### src/rtl/irq_sequencer.sv
// Edge-latched, fixed-priority interrupt sequencer that drives the alert/vector handshake into IF.
// Optional IRQ_SYNC_EN adds a 2-flop synchronizer on every irq_req line ahead of edge detection.
module irq_sequencer #(
    parameter int          NUM_SRC     = 4,
    parameter logic [31:0] VEC_BASE    = 32'h0000_0100,
    parameter logic [31:0] VEC_STRIDE  = 32'h10,
    parameter int          ACK_TIMEOUT = 15,
    localparam int         SW          = $clog2(NUM_SRC)
) (
    input  logic               clk,
    input  logic               rst_n,
    input  logic [NUM_SRC-1:0] irq_req,
    input  logic               cfg_we,
    input  logic [NUM_SRC-1:0] cfg_wdata,
    input  logic               stall,
    input  logic               flush,
    input  logic               interrupt_mask,
    input  logic               interrupt,
    input  logic               reti,
    output logic               alert,
    output logic [31:0]        isr_vector,
    output logic [SW-1:0]      active_src,
    output logic               in_service,
    output logic [NUM_SRC-1:0] pending,
    output logic [NUM_SRC-1:0] irq_en,
    output logic               ack_err
);

    typedef enum logic [1:0] {IDLE, ALERT, SERVICE} state_t;

    state_t             state, state_n;
    logic [7:0]         cnt, cnt_n;
    logic [NUM_SRC-1:0] req_s, prev, rise, eligible, pending_n;
    logic [SW-1:0]      winner;
    logic               latch, clr, err_set;

`ifdef IRQ_SYNC_EN
    logic [NUM_SRC-1:0] sync1, sync2;
    always_ff @(posedge clk or negedge rst_n) begin
        if (!rst_n) begin
            sync1 <= '0;
            sync2 <= '0;
        end else begin
            sync1 <= irq_req;
            sync2 <= sync1;
        end
    end
    assign req_s = sync2;
`else
    assign req_s = irq_req;
`endif

    assign rise     = req_s & ~prev;
    assign eligible = pending & irq_en;
    assign alert      = (state == ALERT);
    assign in_service = (state == SERVICE);

    // Scan high to low so the lowest eligible index is the last write.
    always_comb begin
        winner = '0;
        for (int i = NUM_SRC - 1; i >= 0; i--)
            if (eligible[i]) winner = SW'(i);
    end

    always_comb begin
        state_n = state;
        cnt_n   = cnt;
        latch   = 1'b0;
        clr     = 1'b0;
        err_set = 1'b0;
        case (state)
            IDLE: begin
                if (|eligible && !interrupt_mask && !stall && !flush) begin
                    state_n = ALERT;
                    latch   = 1'b1;
                    cnt_n   = '0;
                end
            end
            ALERT: begin
                if (interrupt) begin
                    state_n = SERVICE;
                    clr     = 1'b1;
                end else if (flush) begin
                    state_n = IDLE;
                end else begin
                    cnt_n = cnt + 8'd1;
                    if (cnt_n == 8'(ACK_TIMEOUT)) begin
                        state_n = IDLE;
                        err_set = 1'b1;
                    end
                end
            end
            SERVICE: if (reti) state_n = IDLE;
            default: state_n = IDLE;
        endcase
    end

    // A fresh edge on the bit being acknowledged survives the clear.
    always_comb begin
        pending_n = pending;
        if (clr) pending_n[active_src] = 1'b0;
        pending_n = pending_n | rise;
    end

    always_ff @(posedge clk or negedge rst_n) begin
        if (!rst_n) begin
            state      <= IDLE;
            cnt        <= '0;
            prev       <= '0;
            pending    <= '0;
            irq_en     <= '1;
            active_src <= '0;
            isr_vector <= '0;
            ack_err    <= 1'b0;
        end else begin
            state   <= state_n;
            cnt     <= cnt_n;
            prev    <= req_s;
            pending <= pending_n;
            if (cfg_we) irq_en <= cfg_wdata;
            if (latch) begin
                active_src <= winner;
                isr_vector <= VEC_BASE + 32'(winner) * VEC_STRIDE;
            end
            if (err_set) ack_err <= 1'b1;
        end
    end

endmodule

### config.mk
export PLATFORM = ihp-sg13g2
export DESIGN_NAME = irq_sequencer
export DESIGN_NICKNAME = d
export VERILOG_FILES = /design/src/rtl/irq_sequencer.sv
export SDC_FILE = /design/constraint.sdc
export NUM_CORES = 1
export LEC_CHECK = 0
export BUFFER_PORTS_ARGS = -buffer_cell sg13g2_buf_2
export CORE_MARGIN = 24
export CORE_UTILIZATION = 49
export DETAILED_ROUTE_END_ITERATION = 6
export GPL_TIMING_DRIVEN = 0
export PLACE_DENSITY = 0.81
export SLEW_MARGIN = 20
export SYNTH_ARGS = -nofsm -noshare
export SYNTH_HDL_FRONTEND = slang
export SYNTH_SLANG_ARGS = --single-unit
### constraint.sdc
create_clock -name clk -period 1 [get_ports clk]
set_input_delay 0.1 -clock clk [delete_from_list [all_inputs] [get_ports clk]]
set_output_delay 0.1 -clock clk [all_outputs]
set_load 0.03 [all_outputs]
### Word-level counts from Yosys, hierarchy flattened

Index checks and enable logic that the tools add are counted.

| storage, ports and cells | value |
|---|---|
| register bits after elaboration | 57 |
| latch bits | 0 |
| bits in writable memories | 0 |
| bits in read-only memories | 0 |
| input port bits | 16 |
| output and inout port bits | 45 |
| word-level logic and storage cells | 63 |
| memories | 0 |

| cells by class | value |
|---|---|
| add/sub/neg operators | 2 |
| multiply operators | 0 |
| div/mod/pow operators | 0 |
| magnitude comparators | 2 |
| equality and inequality tests | 8 |
| shift operators | 0 |
| multiplexer cells | 25 |
| bitwise logic cells | 6 |
| reductions and logical operators | 12 |

Operator list:

| cell | count |
|---|---|
| 8-bit 2-to-1 mux | 3 |
| 2-bit 2-to-1 mux | 9 |
| 8-bit one-hot mux with 2 select lines | 1 |
| 4-bit AND | 3 |
| 9-bit by 6-bit adder with 10-bit output (first input constant) | 1 |
| 1-bit 2-to-1 mux | 9 |
| 8-bit by 1-bit adder with 8-bit output (second input constant) | 1 |
| 8-bit by 4-bit equality test with 1-bit output (second input constant) | 1 |
| 2-bit inequality test (second input constant) | 4 |
| 4-bit inverter | 2 |
| 2-bit one-hot mux with 3 select lines | 1 |
| 1-bit logical AND | 4 |
| 4-bit 2-to-1 mux | 1 |
| 4-bit by 3-bit inequality test with 1-bit output (second input constant) | 1 |
| 4-bit OR | 1 |
| 4-bit AND reduction | 1 |
| 4-bit OR reduction | 1 |
| 1-bit zero test | 3 |
| 2-bit by 3-bit less-than comparator with 1-bit output (second input constant) | 1 |
| 3-bit AND reduction | 1 |
| 1-bit demux with 2-bit select | 1 |
| 2-bit by 1-bit equality test with 1-bit output (second input constant) | 1 |
| 2-bit equality test (second input constant) | 1 |
| 2-bit by 1-bit >= comparator with 1-bit output (second input constant) | 1 |
| 2 further kinds | 2 |

### Longest topological paths before layout

Gate-level depths: netlist (run 1).

| logic depth | value |
|---|---|
| depth after elaboration | 8 |
| gate-level depth with buffers | 5 |
| gate-level depth less buffers | 4 |

### Least setup slack after synthesis (run 1)

OpenSTA, ideal clock, no wires.

| path | value |
|---|---|
| path kind | register to register |
| start point | register pending[3] |
| end point | register cnt[0] |
| setup time | 127 ps |
| data arrival time | 836 ps |
| data required time | 873 ps |
| path slack | 37 ps |
| stages on the path, launching flop included | 5 |
| buffers on the path | 0 |
| period minus slack after synthesis | 963 ps |
| cells stage by stage | dfrbpq_1 > nor2b_2 > or4_1 > a21o_2 > o21ai_1 |

| on the way | value |
|---|---|
| longest elaborated chain between the ends | 7 |

RTL lines:

| what | line | RTL |
|---|---|---|
| from (decl) | 24 | `output logic [NUM_SRC-1:0] pending,` |
| from (signal assigned) | 119 | `pending <= pending_n;` |
| 4-bit AND | 54 | `assign eligible = pending & irq_en;` |
| 4-bit OR reduction | 73 | `if (\|eligible && !interrupt_mask && !stall && !flush) begin` |
| 1-bit logical AND (3 in series) | 73 |  |
| 2-bit inequality test (no line) | - |  |
| 4-bit AND reduction (no line) | - |  |
| to (signal assigned) | 117 | `cnt <= cnt_n;` |
| to (decl) | 32 | `logic [7:0] cnt, cnt_n;` |

No other way between the ends.
A chain may end at the register's enable or synchronous reset.

### Final worst setup path (run 1)

| path | value |
|---|---|
| start point | register cnt[2] |
| end point | register cnt[7] |

| on the way | value |
|---|---|
| longest elaborated chain between the ends | 4 |

RTL lines:

| what | line | RTL |
|---|---|---|
| 8-bit by 1-bit adder with 8-bit output | 86 | `cnt_n = cnt + 8'd1;` |
| 8-bit 2-to-1 mux | 83 | `end else if (flush) begin` |
| 8-bit 2-to-1 mux | 80 | `if (interrupt) begin` |
| 8-bit one-hot mux with 2 select lines | 71 | `case (state)` |

No other way between the ends. The select of a mux whose other input is x is not followed.

==> out/results.txt, run 1 <==
status - completed
RSZ-0062 raised after global routing - yes
max-cap check violation count - 0
Placed Area - 2950 um^2
drt drc - 0
layout cell share with drive strength beyond 1 - 0.2189
predominant post-synthesis flop cell - dfrbpq_1
critical path, cell by cell - and4_2, nand4_1, xnor2_1, mux2_1
Final Cycle Share - 0.9733
antenna-violating nets left - 0
synthesized instance count - 154
Clock Path Buffers - 2
Well Taps - 0
synthesized area per cell - 15.73 um^2
worst rel slew slack - 0.9009
fin nets - 249
Critical Path Start Type - register
Post-synth top cells - buf_1, dfrbpq_1, inv_1
HPWL after DPL - 4498 um
Final Hold Fails - 0
Post-Syn Area - 2422 um^2
Port Buffer Count - 31
maximum vdd drop - 10100 uV
CP Capture Type - register
worst skew pair latency - 0.20 ns
largest net degree at the start of global routing - 9
sequential share of the synthesized area - 0.5259
routability-driven placement congestion ratio - 0.5766
die height - 118.3 um
Sink Count - 26
clock root cell - buf_4
detailed-route via count - 1138
initial antenna violation count - 0
Initial Utilization - 0.5379
Worst EP arrival - 1.06 ns
Die ar. - 14000 um^2
Netlist cell types - 30
pins over their fanout limit - 0
Core Area - 4503 um^2
top cells by area, synth - dfrbpq_1, buf_1, o21ai_1
cell taking the most area after synthesis - dfrbpq_1
die width - 118.3 um
first-pass GRT wire length - 8251 um
first-iteration detailed-routing DRC count - 92
Critical Path RT - 1.08 ns
fillers - 217
vias in the first global route - 1186
clock-pin slew on the worst setup and hold paths - 0.05 ns
crit path kind - reg -> reg
Static Leak - 102.8 nW
Power Density - 808.9 nW/um^2
critical path's slowest cell - and4_2
number of synthesized register bits - 26
Layout Skew - 0.005043 ns
Total Neg Setup Slack - 0 ns
hold crit path type - in -> reg
max frequency - 1.027 GHz
final core occ - 0.6990
final setup fails - 0
Pins Over Slew Limit - 0
antenna cells - 0
# IOs - 61
CTS tree - built
min Tclk post-route - 0.9733 ns
Inserted Clock Buffers - 5
yosys warns - 1
Largest stage delay, worst path - 0.23 ns
drt wl/cell - 23.27 um
Area Overhead vs Synth - 29.96%
global route overflow - 0
Slew @ Worst Pin - 0.2485 ns
Routed Wire Length - 5423 um
most frequent cell after synthesis - buf_1
fin area - 3148 um^2
vias per cell - 4.884
post-synth top area share - 0.5259
Global Route Usage Sum - 0.05603
H-tree Lvls - 2
drt pass-1 iters - 4
Max Fanout on Critical Path - 5
Cell Rows - 17
==> worst paths after layout <==
kind                                         start               endpoint  slack, ns  cells after the start
worst max-delay path            cnt[2]$_DFFE_PN0P_     cnt[7]$_DFFE_PN0P_       0.03                      4
worst min-delay path                  cfg_wdata[2]  irq_en[2]$_DFFE_PN1P_       0.03                      2
worst max register to register  cnt[2]$_DFFE_PN0P_     cnt[7]$_DFFE_PN0P_       0.03                      4
worst min register to register   prev[1]$_DFF_PN0_   pending[1]$_DFF_PN0_       0.27                      1
max in group asynchronous                    rst_n  irq_en[3]$_DFFE_PN1P_       0.51                      3
min in group asynchronous                    rst_n   state[0]$_DFFE_PN0P_       0.36                      3
==> layout make-up <==
class / instances / area [um^2] / share of cell area
tie cells: 29 / 210.5 / 0.06686
repair buffers: 44 / 428.2 / 0.1360
clock buffers: 5 / 72.58 / 0.02305
multi-input cells: 79 / 825.5 / 0.2622
flip-flops and latches: 26 / 1279 / 0.4063
clock inverters: 2 / 10.89 / 0.003458
plain buffers: 32 / 234.1 / 0.07435
inverters: 16 / 87.09 / 0.02767
==> kinds of logic after synthesis <==
| group | after synthesis | share of synthesized area |
|---|---|---|
| DFF | 26 | 0.5259 |
| and+or+nand+nor | 47 | 0.1933 |
| AOI/OAI and AO/OA | 26 | 0.1033 |
| buffers and inverters | 48 | 0.1326 |
| xor gates and xnor gates | 2 | 0.01199 |
| muxes | 4 | 0.02996 |
| other | 1 | 0.002996 |
==> critical path: cells and delay by family, from the launching register on <==
family / cells / cell delay, ns
XOR/XNOR: 1 / 0.13
multiplexers: 1 / 0.12
flip-flops: 1 / 0.22
AND/OR/NAND/NOR: 2 / 0.39
==> power breakdown <==
group	internal, mW	total [mW]	switching, mW
registers	1.54	1.63	0.0861
logic	0.191	0.498	0.307
clock network	0.191	0.423	0.232
==> stage by stage <==
stage               power [mW]  setup slack [ns]  hold slack, ns  std cells
finish                   2.546           0.02671         0.03205        233
global route             2.653         -0.004451         0.01754        233
CTS                      2.526       -0.00003608         0.02492        231
detailed placement       2.107          -0.09778          0.1971        219
global placement         2.081           0.04761          0.1976        213
floorplan                1.940           0.03678          0.1322        182
==> flip-flops by register name (all words and copies together), names as in the netlist <==
register and count:
irq_en 4, isr_vector 2, ack_err 1, cnt 8, active_src 1, prev 4
pending 4, state 2
==> cells in the final DEF, fill, tap and decap left out, types with 2 or more instances in the layout <==
master          n
buf_4           5
nor2_1          5
nand3_1         6
buf_1          39
buf_2          32
tielo          29
dfrbpq_2        3
dfrbpq_1       23
a22oi_1         3
nor2b_2         4
mux2_1          4
nor2b_1         3
or2_1           3
o21ai_1        11
nand3b_1        2
nand2b_1        4
and2_1          3
dlygate4sd3_1   4
a21oi_1        10
inv_1          18
nand4_1         4
nand2_1         5
xnor2_1         2
==> what timing repair did <==
item | CTS | global route
setup buffers | 1 | 2
hold buffers | 4 | 0
pin swaps | 0 | 3
resized for setup | 3 | 5
endpoints found under the hold margin | 4 | 0
setup endpoints to repair | 8 | 9
==> metal layers <==
| layer | vias up | wire length, um | GRT usage |
|---|---|---|---|
| Metal1 | 629 | - | - |
| Metal2 | 485 | 2773 | 0.1420 |
| Metal3 | 24 | 2549 | 0.08833 |
| Metal4 | 0 | 100 | 0 |
| Metal5 | - | 0 | 0 |
Power figures use the tool's default switching activity.
==> run 2, diff against run 1 <==
--- a/config.mk
+++ b/config.mk
@@ -5,7 +5,7 @@
 export SDC_FILE = /design/constraint.sdc
 export NUM_CORES = 1
 export LEC_CHECK = 0
-export BUFFER_PORTS_ARGS = -buffer_cell sg13g2_buf_2
+export BUFFER_PORTS_ARGS = -buffer_cell sg13g2_buf_1
 export CORE_MARGIN = 24
 export CORE_UTILIZATION = 49
 export DETAILED_ROUTE_END_ITERATION = 6
==> constraint.sdc (replaced) <==
create_clock -name clk -period 0.98 [get_ports clk]
set_input_delay 0.098 -clock clk [delete_from_list [all_inputs] [get_ports clk]]
set_output_delay 0.098 -clock clk [all_outputs]
set_load 0.03 [all_outputs]
==> out/results.txt, run 2 (synthesis results as in run 1) <==
Global Route Usage Sum - 0.05115
Total Neg Setup Slack - 0 ns
total power - 2.569 mW
Largest Register - cnt
Area Overhead vs Synth - 31.84%
drt wl/cell - 21.50 um
vias per cell - 4.758
die width - 118.3 um
min Tclk post-route - 0.9718 ns
Critical path buffers and inverters - 1
die height - 118.3 um
first-iteration detailed-routing DRC count - 37
Static Leak - 99.81 nW
detailed-route via count - 1142
Largest stage delay, worst path - 0.20 ns
CTS tree - built
antenna cells - 0
Well Taps - 0
Die ar. - 14000 um^2
initial antenna violation count - 0
CP Capture Type - register
crit path kind - reg -> reg
global route overflow - 0
Clock Path Buffers - 2
H-tree Lvls - 2
hold crit path type - in -> reg
max-cap check violation count - 0
Worst EP arrival - 1.04 ns
routability-driven placement congestion ratio - 0.5728
Cell Rows - 17
Critical Path RT - 1.05 ns
maximum vdd drop - 7829 uV
fin nets - 256
layout cell share with drive strength beyond 1 - 0.1000
max frequency - 1.029 GHz
Largest register FFs - 8
reg-to-reg startpoint - state[0]$_DFFE_PN0P_
vias in the first global route - 1202
Power Density - 804.5 nW/um^2
pins over their fanout limit - 0
clock-pin slew on the worst setup and hold paths - 0.05 ns
Final Cycle Share - 0.9916
drt pass-1 iters - 4
Final Hold Fails - 0
critical path, cell by cell - nor2b_2, buf_1, and2_2, nand3_1, mux2_1
Pins Over Slew Limit - 0
status - completed
worst rel slew slack - 0.9064
first-pass GRT wire length - 7819 um
Port Buffer Count - 31
Max Fanout on Critical Path - 6
Critical Path Start Type - register
Core Area - 4503 um^2
fillers - 219
commonest non-fill, non-tap cells in the layout - buf_1, tielo, dfrbpq_1, inv_1, o21ai_1
Setup crit start - state[0]$_DFFE_PN0P_
final setup fails - 0
Layout Skew - 0.003982 ns
worst skew pair latency - 0.19 ns
Slew @ Worst Pin - 0.2348 ns
largest net degree at the start of global routing - 9
Initial Utilization - 0.5379
crit-path leading delay family - simple AND/OR/NAND/NOR gates
drt drc - 0
antenna-violating nets left - 0
Sink Count - 26
Hold Crit Start - irq_req[3]
critical path's slowest cell - dfrbpq_2
RSZ-0062 raised after global routing - yes
# IOs - 61
commonest non-fill, non-tap cell in the layout - buf_1
Routed Wire Length - 5160 um
Inserted Clock Buffers - 5
HPWL after DPL - 4098 um
clock root cell - buf_4
[run 2: repair_timing]
| action | CTS | global route |
|---|---|---|
| pin swaps | 2 | 4 |
| gates cloned | 0 | 0 |
| gates resized for setup | 2 | 11 |
| setup buffers | 3 | 8 |
| endpoints found under the setup margin | 8 | 12 |
| hold buffers | 1 | 2 |
| endpoints found under the hold margin | 1 | 2 |
[run 2: final cells by class]
type,instances,area [um^2],area share
multi-input cells,79,840.1,0.2631
clock buffers,5,72.58,0.02273
clock inverters,2,10.89,0.003409
tie cells,29,210.5,0.06591
plain buffers,32,248.6,0.07784
inverters,16,87.09,0.02727
flip-flops and latches,26,1281,0.4011
repair buffers,51,442.7,0.1386
[run 2: per-layer routing]
| metal | wire length, um | GRT usage | vias to the layer above |
|---|---|---|---|
| Metal5 | 0 | 0 | - |
| Metal1 | - | - | 641 |
| Metal3 | 2607 | 0.09447 | 13 |
| Metal4 | 72 | 0 | 0 |
| Metal2 | 2479 | 0.1116 | 488 |
[run 2: path summary, 6_finish.rpt]
path / slack, ns / endpoint / depth (start not counted)
max: 0.008 / cnt[2]$_DFFE_PN0P_ / 5
min in group asynchronous: 0.35 / cnt[4]$_DFFE_PN0P_ / 3
max in group asynchronous: 0.50 / state[1]$_DFFE_PN0P_ / 3
max reg2reg: 0.008 / cnt[2]$_DFFE_PN0P_ / 5
min reg2reg: 0.26 / pending[1]$_DFF_PN0_ / 1
min: 0.005 / prev[3]$_DFF_PN0_ / 1
[run 2: per-stage QoR]
step | util | cells | setup slack, ns | hold WS (ns) | area [um^2]
5_1_grt | 0.7091 | 240 | -0.05332 | 0.00001305 | 3193
4_1_cts | 0.6728 | 230 | 0.006132 | 0.0008027 | 3030
2_1_floorplan | - | 182 | 0.01678 | 0.1302 | 2625
3_5_place_dp | 0.6426 | 219 | -0.1084 | 0.1990 | 2894
3_3_place_gp | 0.6330 | 213 | 0.01870 | 0.1929 | 2850
6_report | 0.7091 | 240 | 0.008249 | 0.005134 | 3193
[run 2: power by group]
part,switching (mW),internal (mW),total [mW]
combinational,0.315,0.186,0.501
sequential,0.0851,1.57,1.66
clock,0.215,0.195,0.410
total,0.615,1.95,2.57
